### config.mk
export PLATFORM = ihp-sg13g2
export DESIGN_NAME = cu_sequencer
export DESIGN_NICKNAME = d
export VERILOG_FILES = /design/src/rtl/cu_pkg.sv /design/src/rtl/cu_sequencer.sv
export SDC_FILE = /design/constraint.sdc
export NUM_CORES = 1
export LEC_CHECK = 0
export ABC_AREA = 1
export CAP_MARGIN = 15
export CORE_UTILIZATION = 53
export CTS_CLUSTER_DIAMETER = 100
export DETAILED_ROUTE_END_ITERATION = 10
export DONT_BUFFER_PORTS = 1
export GPL_ROUTABILITY_DRIVEN = 0
export PLACE_DENSITY = 0.75
export SLEW_MARGIN = 15
export SYNTH_ARGS = -nofsm -noshare
export SYNTH_HDL_FRONTEND = slang
export SYNTH_SLANG_ARGS = --single-unit
### constraint.sdc
create_clock -name clk -period 1.25 [get_ports clk]
set_input_delay 0.25 -clock clk [delete_from_list [all_inputs] [get_ports clk]]
set_output_delay 0.25 -clock clk [all_outputs]
set_load 0.01 [all_outputs]
### src/rtl/cu_pkg.sv
// Shared opcode and FSM state encodings for the mnpk01 instruction sequencer.
package cu_pkg;

    localparam logic [7:0] OP_NOP  = 8'h00;
    localparam logic [7:0] OP_LDI  = 8'h01;
    localparam logic [7:0] OP_MOV  = 8'h02;
    localparam logic [7:0] OP_CLR  = 8'h03;
    localparam logic [7:0] OP_HALT = 8'h04;

    localparam logic [2:0] S_FETCH = 3'd0;
    localparam logic [2:0] S_REG1  = 3'd1;
    localparam logic [2:0] S_REG2  = 3'd2;
    localparam logic [2:0] S_DATA  = 3'd3;
    localparam logic [2:0] S_EXEC  = 3'd4;
    localparam logic [2:0] S_HALT  = 3'd5;

endpackage

### src/rtl/cu_sequencer.sv
// Byte-stream instruction sequencer: pulls opcodes/operands from ROM and
// issues one-cycle register-file write or move strobes.
module cu_sequencer
    import cu_pkg::*;
#(
    parameter int DATA_W = 8,
    parameter int NREG   = 16
) (
    input  logic                    clk,
    input  logic                    rst,
    input  logic [7:0]              rom_data,
    input  logic                    rom_valid,
    output logic                    pc_inc,
    output logic [$clog2(NREG)-1:0] reg_addr,
    output logic [$clog2(NREG)-1:0] reg_src,
    output logic [DATA_W-1:0]       reg_wdata,
    output logic                    reg_we,
    output logic                    reg_mov,
    output logic                    halted,
    output logic                    illegal
);

    localparam int RA_W  = $clog2(NREG);
    localparam int NB    = DATA_W / 8;
    localparam int CNT_W = (NB > 1) ? $clog2(NB) : 1;

    logic [2:0]       state;
    logic [7:0]       ir;
    logic [CNT_W-1:0] cnt;
    logic             bad;
    logic             bad_reg;

    // Shifting by RA_W (not slicing) keeps NREG=256 legal, where no bits remain.
    assign bad_reg = |(rom_data >> RA_W);

    assign pc_inc  = rom_valid && (state == S_FETCH || state == S_REG1 ||
                                   state == S_REG2  || state == S_DATA);
    assign reg_we  = (state == S_EXEC) && !bad && (ir == OP_LDI || ir == OP_CLR);
    assign reg_mov = (state == S_EXEC) && !bad && (ir == OP_MOV);
    assign halted  = (state == S_HALT);

    always_ff @(posedge clk or posedge rst) begin
        if (rst) begin
            state     <= S_FETCH;
            ir        <= '0;
            cnt       <= '0;
            bad       <= 1'b0;
            reg_addr  <= '0;
            reg_src   <= '0;
            reg_wdata <= '0;
            illegal   <= 1'b0;
        end else if (pc_inc) begin
            case (state)
                S_FETCH: begin
                    ir  <= rom_data;
                    bad <= 1'b0;
                    case (rom_data)
                        OP_NOP:                 state <= S_FETCH;
                        OP_LDI, OP_MOV, OP_CLR: state <= S_REG1;
                        OP_HALT:                state <= S_HALT;
                        default:                illegal <= 1'b1;
                    endcase
                end
                S_REG1: begin
                    reg_addr <= rom_data[RA_W-1:0];
                    if (bad_reg) begin
                        bad     <= 1'b1;
                        illegal <= 1'b1;
                    end
                    if (ir == OP_LDI) begin
                        cnt   <= '0;
                        state <= S_DATA;
                    end else if (ir == OP_MOV) begin
                        state <= S_REG2;
                    end else begin
                        reg_wdata <= '0;
                        state     <= S_EXEC;
                    end
                end
                S_REG2: begin
                    reg_src <= rom_data[RA_W-1:0];
                    if (bad_reg) begin
                        bad     <= 1'b1;
                        illegal <= 1'b1;
                    end
                    state <= S_EXEC;
                end
                S_DATA: begin
                    // Little-endian: byte k of the immediate lands in lane k.
                    for (int k = 0; k < NB; k++) begin
                        if (cnt == CNT_W'(k))
                            reg_wdata[8*k +: 8] <= rom_data;
                    end
                    if (cnt == CNT_W'(NB - 1))
                        state <= S_EXEC;
                    else
                        cnt <= cnt + 1'b1;
                end
                default: state <= state;
            endcase
        end else if (state == S_EXEC) begin
            state <= S_FETCH;
        end
    end

endmodule

==> results of run 1 <==
## logic make-up after synthesis
group,synth area share
DFF,0.5534
and+or+nand+nor,0.3300
buffers and inverters,0.05159
AOI/OAI and AO/OA,0.06502
## how the worst max path moves through the flow
| stage | startpoint | end | cells after the start |
|---|---|---|---|
| finish | state[1]$_DFFE_PP0P_ | reg_we | 3 |
| global route | state[1]$_DFFE_PP0P_ | reg_we | 3 |
| CTS | state[1]$_DFFE_PP0P_ | reg_we | 3 |
| detailed placement | state[2]$_DFFE_PP0P_ | reg_src[2]$_DFFE_PP0P_ | 5 |
| global placement | state[2]$_DFFE_PP0P_ | reg_src[2]$_DFFE_PP0P_ | 5 |
| floorplan | rst | bad$_DFFE_PP0P_ | 1 |
## area by class of cell
cell class | count | area (um2) | area share
Timing Repair Buffer | 9 | 65.32 | 0.02403
Inverter | 17 | 101.6 | 0.03738
Clock buffer | 9 | 81.65 | 0.03004
Clock inverter | 3 | 16.33 | 0.006008
Sequential cell | 29 | 1421 | 0.5227
Multi-Input combinational cell | 119 | 1032 | 0.3798
## stage by stage
| stage | hold WS (ns) | std cells | setup WS, ns | area, um2 |
|---|---|---|---|---|
| final | 0.1267 | 186 | 0.07195 | 2718 |
| after global routing | 0.1049 | 186 | -0.02810 | 2718 |
| after CTS | 0.1110 | 186 | 0.001880 | 2700 |
| after detailed placement | 0.3081 | 174 | 0.1905 | 2602 |
| after global placement | 0.3013 | 174 | 0.2668 | 2602 |
| after floorplan | 0.2905 | 167 | 0.2916 | 2567 |
## routing by layer
metal	routed length, um	global-route usage	share of wire
Metal2	2550	0.1764	0.57
Metal3	1794	0.08890	0.40
Metal4	137	0	0.031
Metal5	7	0	0.0016
## power by group
part | internal, mW | switching [mW]
Sequential | 1.30 | 0.0266
Clock | 0.148 | 0.209
Combinational | 0.0250 | 0.0528
## layout by cell type, fill, tap and decap left out, types with 2 or more instances in the layout
cell type  netlist  layout
nand2_1         39      39
dfrbpq_1        29      29
nor2_1          23      23
inv_1           14      17
nand3_1         13      13
o21ai_1         10      10
buf_2            0       9
buf_1            1       9
nand2_2          8       8
nor2_2           7       7
a21oi_1          7       7
nor3_1           4       3
inv_2            2       2
nor3_2           1       2
## repair_timing
| action | 4_1_cts | 5_1_grt |
|---|---|---|
| hold buffers | 0 | 0 |
| endpoints found under the hold margin | 0 | 0 |
| resized for setup | 0 | 2 |
| endpoints found under the setup margin | 0 | 2 |
==> results.yml, run 1 <==
final_layout:
  antenna_cells: 0
  final_nets: 196
  finish.utilization: 0.5779
  area.growth.synth_to_final_pct: 5.866
  largest_registers: "ir x8, reg_wdata x8"
  fillerInstances: 256
  layout-drive-gt1-share: 0.1667
worst_setup_path:
  path_delay_family: "simple AND/OR/NAND/NOR gates"
  critPathKind: "reg -> out"
  r2r-end: "reg_src[2]$_DFFE_PP0P_"
  reg2reg_slack_ns: 0.18
  reg2reg_depth: 5
  worstReg2RegStart: "state[2]$_DFFE_PP0P_"
  critPathMaxFanout: 6
  critical-path-slowest-cell: "dfrbpq_1"
  critPathMaxStageDelay_ns: 0.24
  worst_ep_required_time_ns: 1.00
  critPathCaptureType: "output port"
  crit_arrival_ns: 0.93
  start_kind: "register"
  worst-path-buf-inv: 0
  path_cells: "nor2_2 -> nand2_1 -> nor4_2"
synth:
  netlist_instances: 167
  synthTopCellsByArea: "dfrbpq_1 55%, nand2_1 11%, nor2_1 6.5%"
  ys_ff_latch: 29
  synth_top_area_share: 0.5534
  synthFlopType: "dfrbpq_1"
  ys_seq_area_frac: 0.5534
  synth_top_cell_by_area: "dfrbpq_1"
  syn-num-nets: 178
  yosysWarnings: 1
  syn_area_per_cell_um2: 15.37
  synthMostInstantiatedCell: "nand2_1"
  synthDistinctLibCells: 22
  netlist_area_mm2: 0.002567
  yosys-top-cells-count: "39 x nand2_1, 29 x dfrbpq_1, 23 x nor2_1, 14 x inv_1, 13 x nand3_1"
timing:
  drv_fanout: 0
  worst_pin_slew_ns: 0.2791
  hold_viol_final: 0
  final.setup.tns_ns: 0
  min_period_ns: 1.178
  slew-limit-headroom: 0.8887
  setup_viol: 0
  finalMaxSlewViolations: 0
  fmax_mhz: 848.9
  finalCritPeriodShare: 0.9424
  rsz0062_at_grt: "true"
  skew_ns: 0.006997
global_route:
  antenna_found_initial: 0
  gr-total-overflow: 0
  grt_pass1_wl_um: 7200
  grt_pass1_vias: 1150
  grt_max_degree: 9
  grt_usage: 0.06342
clock_tree:
  cts_buffers: 9
  postCtsSetupBuffers: 0
  clkTransAtPathRegs_ns: 0.05
  htreeDepth: 3
  clock_latency_ns: 0.23
  clockRootBuffer: "buf_2"
  cts_tree: "built"
  numClockSinks: 29
  cts.path.max_buffers: 2
floorplan:
  die_w_um: 104.6
  row_count: 18
  core_region_area_mm2: 0.004703
  taps: 0
  start_util: 0.5459
  io_pins: 32
  die_area_mm2: 0.01094
  fp.dieH_um: 104.6
pwr:
  ir_drop_mv: 2.633
  p_leak_nw: 134.6
  pwr_density_cell_mw_per_mm2: 646.1
  finalPower_mw: 1.756
min_path:
  hold_depth: 2
  min_from: "rom_data[1]"
  hp-class: "in -> reg"
  hold_end: "ir[1]$_DFFE_PP0P_"
drt:
  viasPerCell: 6.065
  drc: 0
  drtIter0Drc: 79
  wirelength_um: 4490
  drt-pass1-iter-count: 4
  drtAntennaViolNets: 0
  wire_per_inst_um: 24.14
  num_vias: 1128
flow_run:
  drv_cap: 0
status:
  status: "finished, final reports clean"
placement:
  port_buffers: 0
  hpwl_um: 3547
(Power assumes the default switching activity.)
==> run 2, diff against run 1 <==
--- a/config.mk
+++ b/config.mk
@@ -7,7 +7,9 @@
 export LEC_CHECK = 0
 export ABC_AREA = 1
 export CAP_MARGIN = 15
+export CORE_MARGIN = 24
 export CORE_UTILIZATION = 53
+export CTS_BUF_LIST = sg13g2_buf_8
 export CTS_CLUSTER_DIAMETER = 100
 export DETAILED_ROUTE_END_ITERATION = 10
 export DONT_BUFFER_PORTS = 1
==> run 2 against run 1 <==
- first-iteration DRC count is 30% higher
- count of clock-buffer cells in the layout stayed put
- register-to-register slack better by 0.03 ns
- total power is 26% higher
- routed wire length is 5.2% higher
- critical path type unchanged
- sequential share of layout area is 2.3 points lower
- global-route usage is 1.3 points lower
==> results.yml, run 2 (synthesis results as in run 1) <==
status:
  status: "finished, final reports clean"
timing:
  final.setup.tns_ns: 0
  whs_ns: 0.1955
  slew-limit-headroom: 0.9056
  hold_viol_final: 0
  drv_fanout: 0
  fmax_mhz: 858.5
  worst_pin_slew_ns: 0.2366
  min_period_ns: 1.165
  setup_viol: 0
  finalMaxSlewViolations: 0
  rsz0062_at_grt: "false"
  skew_ns: 0.001927
  finalCritPeriodShare: 0.9319
drt:
  wl_metal3_um: 2121
  drc: 0
  drt-pass1-iter-count: 4
  wire_per_inst_um: 25.12
  num_vias: 1135
  drtIter0Drc: 103
  wirelength_um: 4723
  viasPerCell: 6.037
  drtAntennaViolNets: 0
  drt-metal2-wl_um: 2457
  wl_metal4_um: 144
worst_setup_path:
  critPathMaxStageDelay_ns: 0.23
  worst_ep_required_time_ns: 1.00
  crit_arrival_ns: 0.91
  reg2reg_slack_ns: 0.21
  critPathKind: "reg -> out"
  worstReg2RegStart: "state[0]$_DFFE_PP0P_"
  critPathCaptureType: "output port"
  start_kind: "register"
  reg2reg_depth: 6
  r2r-end: "ir[4]$_DFFE_PP0P_"
  critical-path-slowest-cell: "dfrbpq_1"
  critPathMaxFanout: 6
  path_cells: "nor2_2 -> nand2_1 -> nor4_1 -> buf_1"
pwr:
  pwr_density_cell_mw_per_mm2: 774.7
  p_int_mw: 1.862
  p_comb_frac: 0.035
  seqPwrFrac: 0.603
  clockPowerShare: 0.362
  ir_drop_mv: 6.447
  p_leak_nw: 117.9
  switching_power_mw: 0.3423
  p_sw_frac: 0.1553
final_layout:
  largest_registers: "ir x8, reg_wdata x8"
  antenna_cells: 0
  area.growth.synth_to_final_pct: 10.81
  final_cell_mix: "39 x nand2_1, 29 x dfrbpq_1, 23 x nor2_1"
  final_nets: 198
  layout-drive-gt1-share: 0.1543
  fillerInstances: 225
  layout_commonest_cell: "nand2_1"
floorplan:
  row_count: 17
  io_pins: 32
  core_region_area_mm2: 0.004473
  die_w_um: 117.6
  start_util: 0.5740
  taps: 0
  fp.dieH_um: 117.6
  die_area_mm2: 0.01383
clock_tree:
  cts-hold-fix-buffers: 0
  clockRootBuffer: "buf_8"
  numClockSinks: 29
  cts_tree: "built"
  cts_buffers: 9
  cts.path.max_buffers: 2
  htreeDepth: 3
  cts_resized: 0
  clock_latency_ns: 0.16
  postCtsSetupBuffers: 0
  clkTransAtPathRegs_ns: 0.02
global_route:
  grt_usage: 0.05061
  grt_pass1_wl_um: 7552
  gr-total-overflow: 0
  grt_pass1_vias: 1116
  grt_max_degree: 9
  antenna_found_initial: 0
min_path:
  hold_end: "ir[1]$_DFFE_PP0P_"
  min_from: "rom_data[1]"
  hold_depth: 2
  hp-class: "in -> reg"
placement:
  port_buffers: 0
  hpwl_um: 3885
flow_run:
  drv_cap: 0
-- run 2: area by class of cell --
class	instances	area (um2)	share of cell area
clock inverters	3	16.33	0.005740
clock buffers	9	212.3	0.07462
inverters	17	101.6	0.03571
repair buffers	11	79.83	0.02806
multi-input cells	119	1014	0.3565
flip-flops and latches	29	1421	0.4994
-- run 2: power by group through the flow --
stage | Sequential [mW] | Combinational, mW | Clock (mW)
finish | 1.33 | 0.0778 | 0.798
CTS | 1.33 | 0.0790 | 0.808
global placement | 1.34 | 0.0754 | 0
global route | 1.33 | 0.0906 | 0.848
floorplan | 1.33 | 0.0614 | 0
detailed placement | 1.34 | 0.0779 | 0
-- run 2: critical path: cells and delay by family (launching register included) --
family	cells	cell delay [ns]
simple gates	3	0.39
flops	1	0.23
buf+inv	1	0.13
-- run 2: worst max-delay path by stage --
stage | start | to | slack (ns)
floorplan | rst | bad$_DFFE_PP0P_ | 0.29
global placement | state[1]$_DFFE_PP0P_ | ir[5]$_DFFE_PP0P_ | 0.28
detailed placement | state[0]$_DFFE_PP0P_ | ir[7]$_DFFE_PP0P_ | 0.24
CTS | state[0]$_DFFE_PP0P_ | reg_we | 0.08
global route | state[0]$_DFFE_PP0P_ | reg_we | 0.01
finish | state[0]$_DFFE_PP0P_ | reg_we | 0.09
-- run 2: stage by stage --
step / area [um2] / power, mW / utilization / worst slack (ns) / instances
5_1_grt: 2845 / 2.273 / 0.6361 / 0.01218 / 188
2_1_floorplan: 2567 / 1.393 / - / 0.2916 / 167
3_5_place_dp: 2616 / 1.417 / 0.5850 / 0.2356 / 176
4_1_cts: 2845 / 2.217 / 0.6361 / 0.07607 / 188
6_report: 2845 / 2.204 / 0.6361 / 0.08512 / 188
3_3_place_gp: 2616 / 1.413 / 0.5850 / 0.2812 / 176
-- run 2: metal layers --
layer / GRT usage / part of all wire / vias to the layer above
Metal2: 0.1273 / 0.52 / 507
Metal4: 0 / 0.030 / 0
Metal1: - / - / 601
Metal3: 0.08050 / 0.45 / 27
Metal5: 0 / 0 / -
==> run 3, diff against run 2 <==
--- a/config.mk
+++ b/config.mk
@@ -5,7 +5,6 @@
 export SDC_FILE = /design/constraint.sdc
 export NUM_CORES = 1
 export LEC_CHECK = 0
-export ABC_AREA = 1
 export CAP_MARGIN = 15
 export CORE_MARGIN = 24
 export CORE_UTILIZATION = 53
@@ -14,7 +13,7 @@
 export DETAILED_ROUTE_END_ITERATION = 10
 export DONT_BUFFER_PORTS = 1
 export GPL_ROUTABILITY_DRIVEN = 0
-export PLACE_DENSITY = 0.75
+export PLACE_DENSITY = 0.76
 export SLEW_MARGIN = 15
 export SYNTH_ARGS = -nofsm -noshare
 export SYNTH_HDL_FRONTEND = slang
==> run 3 against run 2 <==
- count of clock-buffer cells in the layout unchanged
- first-iteration DRC count fell by 30%
- non-clock buffer count is 6 lower
- fmax rose by 2.3%
- clock power hardly changed
- largest cell class unchanged
==> results.yml, run 3 <==
pwr:
  seqPwrFrac: 0.605
  ir_drop_mv: 7.889
  p_sw_frac: 0.1503
  switching_power_mw: 0.3337
  clockPowerShare: 0.360
  p_leak_nw: 120.0
  p_comb_frac: 0.036
  pwr_density_cell_mw_per_mm2: 848.9
  p_int_mw: 1.886
final_layout:
  largest_registers: "ir x8, reg_wdata x8"
  layout-drive-gt1-share: 0.1210
  final_nets: 134
  final_cell_mix: "29 x dfrbpq_1, 16 x mux2_1, 10 x and2_1"
  antenna_cells: 0
  area.growth.synth_to_final_pct: 10.42
  layout_commonest_cell: "dfrbpq_1"
  finalInstanceArea_mm2: 0.002615
global_route:
  metal2_usage: 0.1326
  grt_pass1_wl_um: 6530
  gr-total-overflow: 0
  grt_pass1_vias: 904
  gr-usage-metal4: 0
  use_metal3: 0.07121
  antenna_found_initial: 0
  grt_busiest_layer: "Metal2"
  grt_usage: 0.04905
  grt_max_degree: 9
drt:
  viasPerCell: 7.056
  num_vias: 875
  wirelength_um: 4341
  drt-pass1-iter-count: 4
  wire_per_inst_um: 35.01
  drc: 0
  drtIter0Drc: 72
  drtAntennaViolNets: 0
timing:
  worst_pin_slew_ns: 0.3471
  hold_viol_final: 0
  slew-limit-headroom: 0.8616
  final.setup.tns_ns: 0
  rsz0062_at_grt: "false"
  skew_ns: 0.002532
  finalMaxSlewViolations: 0
  drv_fanout: 0
  setup_viol: 0
  min_period_ns: 1.138
  finalCritPeriodShare: 0.9107
  fmax_mhz: 878.4
status:
  status: "finished, final reports clean"
worst_setup_path:
  critPathCaptureType: "output port"
  start_kind: "register"
  critPathMaxFanout: 3
  critPathKind: "reg -> out"
  path_cells: "nor4_2 -> and2_1 -> and4_1"
  path_depth: 3
  crit_arrival_ns: 0.89
  path_delay_family: "simple AND/OR/NAND/NOR gates"
  critPathMaxStageDelay_ns: 0.19
  reg2reg_depth: 4
  worst-path-buf-inv: 0
  critical-path-slowest-cell: "dfrbpq_1"
  worst_ep_required_time_ns: 1.00
floorplan:
  taps: 0
  fp.dieH_um: 114.8
  die_w_um: 114.8
  core_region_area_mm2: 0.004287
  die_area_mm2: 0.01319
  start_util: 0.5523
  io_pins: 32
  row_count: 17
synth:
  synth_top_area_share: 0.6000
  netlist_area_mm2: 0.002368
  syn_area_per_cell_um2: 21.72
  ys_ff_latch: 29
  synthTopCellsByArea: "dfrbpq_1 60%, mux2_1 12%, a21o_1 4.3%"
  synth_top_cell_by_area: "dfrbpq_1"
  synthFlopType: "dfrbpq_1"
  yosys-top-cells-count: "29 x dfrbpq_1, 16 x mux2_1, 10 x and2_1, 8 x a21o_1, 6 x o21ai_1"
  netlist_instances: 109
  synthMostInstantiatedCell: "dfrbpq_1"
  ys_seq_area_frac: 0.6000
  syn-num-nets: 120
  yosysWarnings: 1
  synthDistinctLibCells: 27
clock_tree:
  cts_buffers: 9
  cts_tree: "built"
  postCtsSetupBuffers: 0
  cts_resized: 0
  cts-hold-fix-buffers: 0
  numClockSinks: 29
  htreeDepth: 3
  clockRootBuffer: "buf_8"
  clock_latency_ns: 0.16
  cts.path.max_buffers: 2
  clkTransAtPathRegs_ns: 0.02
placement:
  port_buffers: 0
  place_area_mm2: 0.002386
  hpwl_um: 3257
min_path:
  hold_depth: 1
  hp-class: "in -> reg"
flow_run:
  drv_cap: 0
==> run 3: cell count changes after synthesis, moves of 6 or more <==
cell,before,now
nor2_2,7,1
nand2_1,39,1
nor2_1,23,3
mux2_1,0,16
a21o_1,1,8
and2_1,1,10
inv_1,14,3
nand3_1,13,2
nand2_2,8,2
==> run 3: worst reg2reg max path, delay by kind of cell, from the launching register on <==
kind            cells  stage delay [ns]
simple gates        2             0.47
buf+inv             1             0.06
compound gates      1             0.20
flops               1             0.20
==> run 3: cell families after synthesis <==
kind of cell           synth area share
AND/OR/NAND/NOR                  0.1602
flip-flops                       0.6000
AO/OA/AOI/OAI                   0.09194
multiplexers                     0.1226
buffers and inverters           0.01916
XOR/XNOR                       0.006130
==> run 3: per-stage QoR <==
stage	utilization	std cells	total power, mW	setup WS, ns	hold slack (ns)
floorplan	-	109	1.406	0.2916	0.2613
detailed placement	0.5565	112	1.430	0.2199	0.2780
global route	0.6098	124	2.281	0.03743	0.2078
global placement	0.5565	112	1.427	0.2474	0.2830
finish	0.6098	124	2.220	0.1116	0.2158
CTS	0.6098	124	2.229	0.1050	0.2099
==> run 3: power by group through the flow <==
stage	Combinational [mW]	Sequential [mW]	Clock (mW)
after floorplan	0.0640	1.34	0
after global placement	0.0748	1.35	0
after detailed placement	0.0777	1.35	0
after CTS	0.0791	1.34	0.806
after global routing	0.0868	1.35	0.848
final	0.0791	1.34	0.798
==> run 3: layout make-up <==
class | count | area (um2)
multi-input combinational | 74 | 901.8
clock inverter | 3 | 16.33
sequential | 29 | 1421
clock buffer | 9 | 212.3
fill | 216 | 1673
timing repair buffer | 5 | 36.29
inverter | 4 | 27.22
==> run 3: worst paths after layout <==
| path | end | start | slack, ns |
|---|---|---|---|
| max in group asynchronous | reg_src[0]$_DFFE_PP0P_ | rst | 0.63 |
| max reg2reg | reg_wdata[5]$_DFFE_PP0P_ | state[2]$_DFFE_PP0P_ | 0.20 |
| min in group asynchronous | reg_addr[3]$_DFFE_PP0P_ | rst | 0.32 |
| max | reg_we | ir[7]$_DFFE_PP0P_ | 0.11 |
| min | ir[6]$_DFFE_PP0P_ | rom_data[6] | 0.22 |
| min reg2reg | bad$_DFFE_PP0P_ | bad$_DFFE_PP0P_ | 0.29 |
==> run 3: layer usage <==
metal / wire (um) / vias to the layer above
Metal1: - / 441
Metal2: 2337 / 413
Metal3: 1897 / 21
Metal4: 106 / 0
Metal5: 0 / -
